===== config.mk =====
export PLATFORM = ihp-sg13g2
export DESIGN_NAME = uni_counter_nd
export DESIGN_NICKNAME = d
export VERILOG_FILES = /design/src/rtl/uni_counter_pkg.sv /design/src/rtl/uni_counter_digit.sv /design/src/rtl/uni_counter_nd.sv
export SDC_FILE = /design/constraint.sdc
export NUM_CORES = 1
export LEC_CHECK = 0
export BUFFER_PORTS_ARGS = -buffer_cell sg13g2_buf_2
export CORE_AREA = 20 20 83 86
export CTS_CLUSTER_DIAMETER = 60
export DETAILED_ROUTE_END_ITERATION = 16
export DIE_AREA = 0 0 103 106
export PLACE_DENSITY = 0.68
export RECOVER_POWER = 50
export REMOVE_ABC_BUFFERS = 1
export SLEW_MARGIN = 20
export SYNTH_ARGS = -nofsm -noshare
export SYNTH_HDL_FRONTEND = slang
export SYNTH_SLANG_ARGS = --single-unit

===== constraint.sdc =====
create_clock -name clk -period 2.5 [get_ports clk]
set_input_delay 0.375 -clock clk [delete_from_list [all_inputs] [get_ports clk]]
set_output_delay 0.375 -clock clk [all_outputs]
set_load 0.05 [all_outputs]

===== src/rtl/uni_counter_pkg.sv =====
// rtl/uni_counter_pkg.sv - shared constants and helpers for the universal counter
package uni_counter_pkg;

  localparam logic [3:0] HEX_MAX  = 4'hF;
  localparam logic [3:0] DEC_MAX  = 4'd9;
  localparam logic       MODE_HEX = 1'b1;
  localparam logic       MODE_DEC = 1'b0;

  function automatic logic [3:0] digit_max(input logic mode);
    return (mode == MODE_HEX) ? HEX_MAX : DEC_MAX;
  endfunction

endpackage


===== src/rtl/uni_counter_digit.sv =====
// rtl/uni_counter_digit.sv - one 4-bit hex/BCD digit cell with ripple carry/borrow
module uni_counter_digit
  import uni_counter_pkg::*;
(
  input  logic       clk,
  input  logic       clear,
  input  logic       load,
  input  logic [3:0] ld_val,
  input  logic       mode,
  input  logic       incr,
  input  logic       step_in,
  output logic [3:0] digit,
  output logic       carry_out
);

  logic [3:0] max_val;
  logic       at_max;
  logic       at_zero;
  logic       dec_over;

  assign max_val  = digit_max(mode);
  // A decimal digit above 9 (left over from hex counting) counts as MAX going up.
  assign at_max   = (digit >= max_val);
  assign at_zero  = (digit == 4'd0);
  assign dec_over = (mode == MODE_DEC) && (digit > DEC_MAX);

  assign carry_out = step_in & (incr ? at_max : at_zero);

  always_ff @(posedge clk) begin
    if (clear) begin
      digit <= 4'd0;
    end else if (load) begin
      digit <= ((mode == MODE_DEC) && (ld_val > DEC_MAX)) ? DEC_MAX : ld_val;
    end else if (step_in) begin
      if (incr) begin
        digit <= at_max ? 4'd0 : digit + 4'd1;
      end else if (dec_over) begin
        digit <= DEC_MAX;
      end else if (at_zero) begin
        digit <= max_val;
      end else begin
        digit <= digit - 4'd1;
      end
    end
  end

endmodule


===== src/rtl/uni_counter_nd.sv =====
// rtl/uni_counter_nd.sv - cascadable multi-digit hex/decimal up/down counter
module uni_counter_nd
  import uni_counter_pkg::*;
#(
  parameter  int NDIGITS = 2,
  localparam int DW      = 4 * NDIGITS
) (
  input  logic          clk,
  input  logic          clear,
  input  logic [DW-1:0] data,
  input  logic          load,
  input  logic          mode,
  input  logic          incr,
  input  logic          pause,
  input  logic          cin,
  output logic [DW-1:0] count,
  output logic          cout,
  output logic          wrap
);

  logic             step;
  logic [NDIGITS:0] carry;

  assign step     = cin & ~pause & ~load & ~clear;
  assign carry[0] = step;
  assign cout     = carry[NDIGITS];

  for (genvar i = 0; i < NDIGITS; i++) begin : g_digit
    uni_counter_digit u_digit (
      .clk       (clk),
      .clear     (clear),
      .load      (load),
      .ld_val    (data[4*i +: 4]),
      .mode      (mode),
      .incr      (incr),
      .step_in   (carry[i]),
      .digit     (count[4*i +: 4]),
      .carry_out (carry[i+1])
    );
  end

  // cout is already gated by step, so a load or pause edge leaves wrap low.
  always_ff @(posedge clk) begin
    if (clear) begin
      wrap <= 1'b0;
    end else begin
      wrap <= cout;
    end
  end

endmodule

==> results.json, run 1 <==
{
  "clock_path_buffers": 2,
  "p_seq_share_pct": 53.3,
  "hold_start": "g_digit[1].u_digit.digit[3]",
  "cp_num_buf_inv": 2,
  "routedWlPerCell_um": 22.0,
  "vias": 1123,
  "tightest_slew_ps": 245,
  "reg2reg_slack_ps": 1280,
  "max_freq_mhz": 577,
  "die_area_um2": 10900,
  "max-cap-violations": 0,
  "synth.distinct_cells": 33,
  "gp_congestion": 0.491,
  "p_per_area_nw_per_um2": 192,
  "antenna_found_initial": 0,
  "fin_crit_sh_pct": 69.3,
  "dp_cells": 184,
  "cts_tree": "done",
  "fin_skew_ps": 5.01,
  "drive_gt1_share_pct": 13.8,
  "vias_per_cell": 5.97,
  "area_delta_synth_final_pct": 14.2,
  "die_w_um": 103,
  "final_cells": 188,
  "startpoint_type": "register",
  "hold_violations": 0,
  "detail-route-antenna-nets": 0,
  "setup_viol": 0,
  "required_ps": 2120,
  "holdPathEnd": "wrap",
  "worstHoldPathType": "reg -> reg",
  "grt_use_total_pct": 5.61,
  "diodes": 0,
  "holdWs_ps": 359,
  "hpwl_um": 3350,
  "coreArea_um2": 3770,
  "clkPwrFrac_pct": 15.0,
  "synth.area.top_cells": "dfrbpq_1, nor2_1, a21oi_1",
  "ios": 25,
  "netlist.area_leader.share_pct": 24.0,
  "syn-instance-count": 148,
  "synth_most_common_cell": "nor2_1",
  "cp-end-kind": "output pin",
  "critPathArrivalTime_ps": 1360,
  "num_rows": 16,
  "r2r-end": "g_digit[1].u_digit.digit[3]",
  "grt_overflow_total": 0,
  "n_tap_cell": 0,
  "grt_pass1_vias": 1166,
  "dr.first_iter.drc_count": 58,
  "die_h_um": 106,
  "period_needed_ps": 1730,
  "rr_worst_depth": 6,
  "dp_slack_ps": 786,
  "layout_setup_ws_ps": 766,
  "ys_ff_latch": 9,
  "htree_levels": 1,
  "switching_share_pct": 30.8,
  "start_util_pct": 48.8,
  "worstPathCellList": "buf_1, and2_1, o21ai_1, a21o_2, nor3_2, nor2b_1, buf_2",
  "combPwrFrac_pct": 31.7,
  "drv_fanout": 0,
  "clock_latency_ps": 170,
  "regToRegStartpoint": "g_digit[0].u_digit.digit[1]",
  "synth_area_um2": 1840,
  "clock_sinks": 9,
  "critPathMaxStageDelay_ps": 230,
  "p_leak_nw": 108,
  "holdPathStages": 2,
  "vdd_drop_max_mv": 1.20,
  "synth_top_area_cell": "dfrbpq_1",
  "relSlewSlack_pct": 90.2,
  "drc": 0,
  "port_buffers": 24,
  "switching_power_w": 0.000124,
  "fin_setup_tns_ps": 0,
  "p_int_w": 0.000279,
  "status": "completed",
  "cts_buffers": 3,
  "num-nets-final": 204,
  "ys_warn_count": 1,
  "critPathTopFamily": "simple AND/OR/NAND/NOR gates",
  "yosysSeqAreaShare_pct": 24.0,
  "cts_hold_buf": 0,
  "avgSynthCellArea_um2": 12.4,
  "critical_path_class": "reg -> out",
  "cts_root_buffer": "buf_2",
  "grt_max_degree": 9,
  "grt_pass1_wl_um": 6900,
  "clkTransAtPathRegs_ps": 60,
  "rsz0062_at_grt": "no",
  "drt_wl_total_um": 4130,
  "power_w": 0.000403,
  "synth_ff_type": "dfrbpq_1",
  "synthTopCellsByCount": "nor2_1, a21oi_1, o21ai_1, nor3_1, dfrbpq_1",
  "post_cts_resized": 0,
  "crit_slowest_cell": "dfrbpq_1",
  "first_pass_iters": 4,
  "cts_setup_buffers": 0,
  "report.final.slew_viol_count": 0,
  "critical_path.max_fanout": 6
}
tightest hold or removal path: stages (launching register included):
cell and delay, ps:
dfrbpq_1 200, a22oi_1 90, nor2b_1 40
area by class of cell:
| class | count | area (µm²) |
|---|---|---|
| Clock buffer | 3 | 27.2 |
| Multi-Input combinational cell | 122 | 1230 |
| Sequential cell | 9 | 441 |
| Timing Repair Buffer | 36 | 288 |
| Clock inverter | 1 | 5.44 |
| Inverter | 8 | 43.5 |
| Fill cell | 241 | 1670 |
| Tie cell | 9 | 65.3 |
placed cells by master, fill, tap and decap left out, drive strengths merged:
cell	instances
a21o	3
a21oi	14
a221oi	4
a22oi	4
and2	5
and3	2
buf	39
dfrbpq	9
inv	9
mux2	3
nand2	6
nand2b	7
nand3	5
nand3b	1
nand4	1
nor2	19
nor2b	6
nor3	12
nor4	6
o21ai	13
or2	5
or3	1
or4	1
tiehi	9
xnor2	2
xor2	2
registers in the layout (all words and copies together), names as in the netlist:
signal                 count
g_digit.u_digit.digit      8
wrap                       1
per-layer routing:
layer   global-route usage (%)  up-vias  wire, µm
Metal1                       -      599         -
Metal4                       0        0        18
Metal5                       0        -         0
Metal2                    15.1      516      2370
Metal3                    8.36        8      1750
stage by stage:
step	utilization, %	cell area [µm²]
final	55.7	2100
after global routing	55.7	2100
after CTS	56.1	2120
after detailed placement	55.2	2080
after global placement	55.2	2080
after floorplan	-	1780
power groups by stage:
stage / combinational (W) / clock, W / sequential, W
2_1_floorplan: 0.0000660 / 0 / 0.000237
3_3_place_gp: 0.000127 / 0 / 0.000218
3_5_place_dp: 0.000128 / 0 / 0.000218
4_1_cts: 0.000129 / 0.0000631 / 0.000215
5_1_grt: 0.000141 / 0.0000667 / 0.000216
6_report: 0.000128 / 0.0000606 / 0.000215
how the worst max path moves through the flow:
| stage | startpoint | endpoint | slack (ps) | depth (start not counted) |
|---|---|---|---|---|
| after floorplan | g_digit[0].u_digit.digit[1] | cout | 810 | 5 |
| after global placement | incr | cout | 820 | 8 |
| after detailed placement | incr | cout | 790 | 8 |
| after CTS | g_digit[0].u_digit.digit[1] | cout | 750 | 7 |
| after global routing | g_digit[0].u_digit.digit[1] | cout | 660 | 7 |
| final | g_digit[0].u_digit.digit[1] | cout | 770 | 7 |
kinds of logic (layout without fill, tap and decap cells):
kind of cell              Yosys count  count (layout)  share of synthesized area, %
DFF                                 9               9                          24.0
AOI/OAI and AO/OA                  38              38                          21.0
and+or+nand+nor                    77              77                          39.7
other                               1               9                         0.395
xor gates and xnor gates            4               4                          3.16
buffers and inverters              16              48                          8.78
muxes                               3               3                          2.96
Note: power is estimated with default switching activity, not from simulation.
==> inputs of run 2 (changes only) <==
--- a/config.mk
+++ b/config.mk
@@ -10,7 +10,7 @@
 export CTS_CLUSTER_DIAMETER = 60
 export DETAILED_ROUTE_END_ITERATION = 16
 export DIE_AREA = 0 0 103 106
-export PLACE_DENSITY = 0.68
+export PLACE_DENSITY = 0.71
 export RECOVER_POWER = 50
 export REMOVE_ABC_BUFFERS = 1
 export SLEW_MARGIN = 20
==> constraint.sdc (replaced) <==
create_clock -name clk -period 1.4 [get_ports clk]
set_input_delay 0.21 -clock clk [delete_from_list [all_inputs] [get_ports clk]]
set_output_delay 0.21 -clock clk [all_outputs]
set_load 0.05 [all_outputs]
==> run 2 against run 1 <==
  * Clock-buffer cell count unchanged
  * Final cell count up 4.3%
  * Via count up 4.7%
  * Die area unchanged
  * Global-route usage about the same
  * Highest routed layer unchanged
  * Setup slack worse by 690 ps
  * Utilization up 2.3 points
  * Clock power up 85%
==> results.json, run 2 (synthesis gave the netlist of run 1 again) <==
{
  "status": "completed",
  "critPathArrivalTime_ps": 1110,
  "tightest_slew_ps": 242,
  "port_buffers": 24,
  "htree_levels": 1,
  "max-cap-violations": 0,
  "cp-end-kind": "output pin",
  "grt_pass1_wl_um": 6890,
  "layout_common_cells": "buf_1, nor2_1, buf_2, a21oi_1, o21ai_1",
  "regToRegStartpoint": "g_digit[0].u_digit.digit[2]",
  "grt_pass1_vias": 1155,
  "top_regs": "g_digit.u_digit.digit (8), wrap (1)",
  "grt_max_degree": 9,
  "fin_crit_sh_pct": 94.2,
  "die_h_um": 106,
  "reg2reg_slack_ps": 140,
  "clock_sinks": 9,
  "final_common_cell": "buf_1",
  "critPathTopFamily": "simple AND/OR/NAND/NOR gates",
  "critPathMaxStageDelay_ps": 210,
  "vdd_drop_max_mv": 2.39,
  "fin_skew_ps": 6.37,
  "largest_register_ffs": 8,
  "p_leak_nw": 107,
  "drive_gt1_share_pct": 16.8,
  "cts_tree": "done",
  "grt_use_total_pct": 5.60,
  "die_area_um2": 10900,
  "p_per_area_nw_per_um2": 338,
  "antenna_found_initial": 0,
  "crit_slowest_cell": "dfrbpq_2",
  "die_w_um": 103,
  "drc": 0,
  "cp.depth": 6,
  "cts_buffers": 3,
  "fin_util_pct": 58.0,
  "first_pass_iters": 4,
  "critical_path.max_fanout": 4,
  "place_area_um2": 2090,
  "cts_hold_buf": 0,
  "period_needed_ps": 1320,
  "relSlewSlack_pct": 90.3,
  "num_rows": 16,
  "dr.first_iter.drc_count": 71,
  "cp_num_buf_inv": 1,
  "worstHoldPathType": "in -> reg",
  "n_tap_cell": 0,
  "clock_path_buffers": 2,
  "coreArea_um2": 3770,
  "post-route-cell-area_um2": 2190,
  "clock_latency_ps": 170,
  "grt_overflow_total": 0,
  "startpoint_type": "register",
  "area_delta_synth_final_pct": 18.9,
  "num-nets-final": 212,
  "hold_violations": 0,
  "setup.worst_path.start": "g_digit[0].u_digit.digit[1]",
  "routedWlPerCell_um": 22.4,
  "hpwl_um": 3450,
  "rr_worst_depth": 7,
  "vias_per_cell": 6.00,
  "diodes": 0,
  "r2r-end": "g_digit[1].u_digit.digit[0]",
  "drt_wl_total_um": 4390,
  "power_w": 0.000739,
  "detail-route-antenna-nets": 0,
  "report.final.slew_viol_count": 0,
  "crit_end": "cout",
  "required_ps": 1190,
  "critical_path_class": "reg -> out",
  "max_freq_mhz": 758,
  "regMostFlops": "g_digit.u_digit.digit",
  "rsz0062_at_grt": "no",
  "drv_fanout": 0,
  "start_util_pct": 48.8,
  "worstPathCellList": "nor4_2, o21ai_1, a21o_2, nor3_2, nor2b_2, buf_8",
  "cts_root_buffer": "buf_2",
  "vias": 1176,
  "gp_congestion": 0.508,
  "ios": 25,
  "setup_viol": 0,
  "clkTransAtPathRegs_ps": 70
}
-- run 2: worst min-delay path by stage --
| stage | endpoint | cells past startpoint | start | slack [ps] |
|---|---|---|---|---|
| floorplan | g_digit[1].u_digit.digit[2] | 1 | clear | 260 |
| global placement | g_digit[1].u_digit.digit[1] | 2 | clear | 370 |
| detailed placement | g_digit[1].u_digit.digit[1] | 2 | clear | 370 |
| CTS | g_digit[1].u_digit.digit[1] | 2 | clear | 190 |
| global route | g_digit[1].u_digit.digit[1] | 2 | clear | 200 |
| finish | g_digit[1].u_digit.digit[1] | 2 | clear | 190 |
-- run 2: where the power goes --
| part | switching, W | internal (W) |
|---|---|---|
| Combinational | 0.000147 | 0.0000945 |
| Sequential | 0.0000155 | 0.000370 |
| Clock | 0.0000668 | 0.0000451 |
| Total | 0.000230 | 0.000509 |
-- run 2: what timing repair did --
action	in CTS	in global routing
setup buffers	2	5
setup endpoints to repair	1	1
gates resized for setup	2	6
pin swaps	1	2
-- run 2: routing by layer --
layer   wire, µm  GRT usage (%)  vias up
Metal3      1760           8.03       40
Metal1         -              -      617
Metal4       230          0.460        0
Metal5         0              0        -
Metal2      2400           15.0      519
-- run 2: area by class of cell --
cell class	count	area [µm²]
sequential	9	450
inverter	8	43.5
timing repair buffer	44	363
tie	9	65.3
multi-input combinational	122	1230
clock buffer	3	27.2
fill	226	1590
clock inverter	1	5.44
-- run 2: per-stage QoR --
stage          setup TNS [ps]  setup slack [ps]  hold slack (ps)  std cells
2_1_floorplan            -123              -123              263        148
3_3_place_gp                0               163              372        185
3_5_place_dp                0               106              371        185
4_1_cts                     0             0.209              186        191
5_1_grt                     0              13.0              200        196
6_report                    0              81.1              191        196
==> inputs of run 3 (changes only) <==
--- a/config.mk
+++ b/config.mk
@@ -7,6 +7,7 @@
 export LEC_CHECK = 0
 export BUFFER_PORTS_ARGS = -buffer_cell sg13g2_buf_2
 export CORE_AREA = 20 20 83 86
+export CTS_BUF_LIST = sg13g2_buf_8 sg13g2_buf_16
 export CTS_CLUSTER_DIAMETER = 60
 export DETAILED_ROUTE_END_ITERATION = 16
 export DIE_AREA = 0 0 103 106
==> run 3 against run 2 <==
  * Power is 17% higher
  * Sequential power hardly changed
  * Hold slack better by 46 ps
  * Routed wire length hardly changed
  * Non-clock buffer count is 3 lower
  * First-iteration DRC count is 18% higher
  * Die area stayed put
  * Via count is 1.7% higher
  * Largest cell class unchanged
  * Setup slack worse by 34 ps
  * Sequential cell count stayed put
  * Fmax is 2.5% lower
  * Clock-buffer cell count stayed put
==> results.json, run 3 (synthesis gave the netlist of run 1 again) <==
{
  "holdWs_ps": 237,
  "vias": 1196,
  "clock_latency_ps": 130,
  "clock_path_buffers": 2,
  "metal4_length_um": 288,
  "regMostFlops": "g_digit.u_digit.digit",
  "nFillCells": 225,
  "cp-end-kind": "output pin",
  "gp_congestion": 0.508,
  "tightest_slew_ps": 241,
  "required_ps": 1190,
  "fin_skew_ps": 1.87,
  "antenna_found_initial": 0,
  "num_rows": 16,
  "grt_use_total_pct": 5.65,
  "relSlewSlack_pct": 90.4,
  "highest_layer": "Metal5",
  "area_delta_synth_final_pct": 19.0,
  "max_freq_mhz": 739,
  "startpoint_type": "register",
  "port_buffers": 24,
  "critical_path.max_fanout": 4,
  "dp_cells": 185,
  "start_util_pct": 48.8,
  "die_area_um2": 10900,
  "drv_fanout": 0,
  "cts_tree": "done",
  "critPathMaxStageDelay_ps": 200,
  "first_pass_iters": 4,
  "diodes": 0,
  "cts_root_buffer": "buf_8",
  "status": "completed",
  "detail-route-antenna-nets": 0,
  "p_leak_nw": 107,
  "die_w_um": 103,
  "worstPathCellList": "nor4_2, o21ai_1, a21o_2, nor3_2, nor2b_1, buf_4",
  "critPathArrivalTime_ps": 1140,
  "place_area_um2": 2090,
  "p_per_area_nw_per_um2": 395,
  "drt_wl_total_um": 4380,
  "crit_slowest_cell": "dfrbpq_1",
  "top_regs": "g_digit.u_digit.digit (8), wrap (1)",
  "vdd_drop_max_mv": 3.09,
  "coreArea_um2": 3770,
  "largest_register_ffs": 8,
  "ios": 25,
  "grt_pass1_vias": 1158,
  "hold_violations": 0,
  "clock_sinks": 9,
  "final_common_cell": "buf_1",
  "hpwl_um": 3450,
  "die_h_um": 106,
  "grt_overflow_total": 0,
  "num-nets-final": 209,
  "report.final.slew_viol_count": 0,
  "setup_viol": 0,
  "wl_metal3_um": 1760,
  "grt_max_degree": 9,
  "period_needed_ps": 1350,
  "metal2_length_um": 2320,
  "multi_input_area_um2": 1230,
  "max-cap-violations": 0,
  "register_area_um2": 443,
  "grt_pass1_wl_um": 6890,
  "worstHoldPathType": "in -> reg",
  "dr.first_iter.drc_count": 84,
  "critPathTopFamily": "simple AND/OR/NAND/NOR gates",
  "layout_common_cells": "buf_1, nor2_1, buf_2, a21oi_1, o21ai_1",
  "clkTransAtPathRegs_ps": 30,
  "routedWlPerCell_um": 22.7,
  "final_cells": 193,
  "drive_gt1_share_pct": 14.5,
  "fin_setup_tns_ps": 0,
  "power_w": 0.000865,
  "vias_per_cell": 6.20,
  "n_tap_cell": 0,
  "fin_crit_sh_pct": 96.6,
  "cts_buffers": 3,
  "drc": 0,
  "critical_path_class": "reg -> out",
  "htree_levels": 1,
  "cts_hold_buf": 0,
  "cp_num_buf_inv": 1,
  "post-route-cell-area_um2": 2190
}
run 3: changes by cell type in the layout (fill, tap and decap cells not counted), sizes merged:
cell | before | now
buf | 47 | 44
run 3: worst reg2reg max path, stage delays in order, from the launching register on:
cell and delay [ps]:
dfrbpq_1 270, inv_1 110, a21oi_1 150, a21o_2 170, buf_1 90, mux2_1 170
nor4_2 120
run 3: per-stage QoR:
| stage | utilization [%] | setup WS [ps] |
|---|---|---|
| floorplan | - | -123 |
| global placement | 55.5 | 163 |
| detailed placement | 55.5 | 106 |
| CTS | 57.8 | 23.6 |
| global route | 58.0 | -0.694 |
| finish | 58.0 | 47.2 |
run 3: cell type report:
| cell class | instances | share of cell area [%] |
|---|---|---|
| clock buffer | 3 | 3.23 |
| clock inverter | 1 | 0.249 |
| inverter | 8 | 1.99 |
| multi-input combinational | 122 | 56.2 |
| sequential | 9 | 20.2 |
| tie | 9 | 2.98 |
| timing repair buffer | 41 | 15.2 |
run 3: worst paths after layout:
path                                  to  slack, ps  depth (start not counted)                   startpoint
max reg2reg  g_digit[1].u_digit.digit[0]        180                          6  g_digit[0].u_digit.digit[3]
min reg2reg  g_digit[1].u_digit.digit[1]        430                          2  g_digit[1].u_digit.digit[1]
min          g_digit[1].u_digit.digit[1]        240                          2                        clear
max                                 cout         50                          6  g_digit[0].u_digit.digit[1]
run 3: power by group:
group / total [W] / internal [W] / switching, W
registers: 0.000386 / 0.000370 / 0.0000155
clock network: 0.000241 / 0.000160 / 0.0000814
logic: 0.000237 / 0.0000913 / 0.000146
total: 0.000865 / 0.000622 / 0.000243
run 3: timing repair:
action	CTS	global route
gates resized for setup	1	1
hold endpoints to repair	0	0
pin swaps	1	1
setup buffers	1	3
endpoints found under the setup margin	1	1
gates cloned	0	0
run 3: per-layer routing:
layer | global-route usage (%) | vias up
Metal5 | 0 | -
Metal4 | 0.460 | 2
Metal3 | 8.10 | 59
Metal2 | 15.2 | 525
Metal1 | - | 610
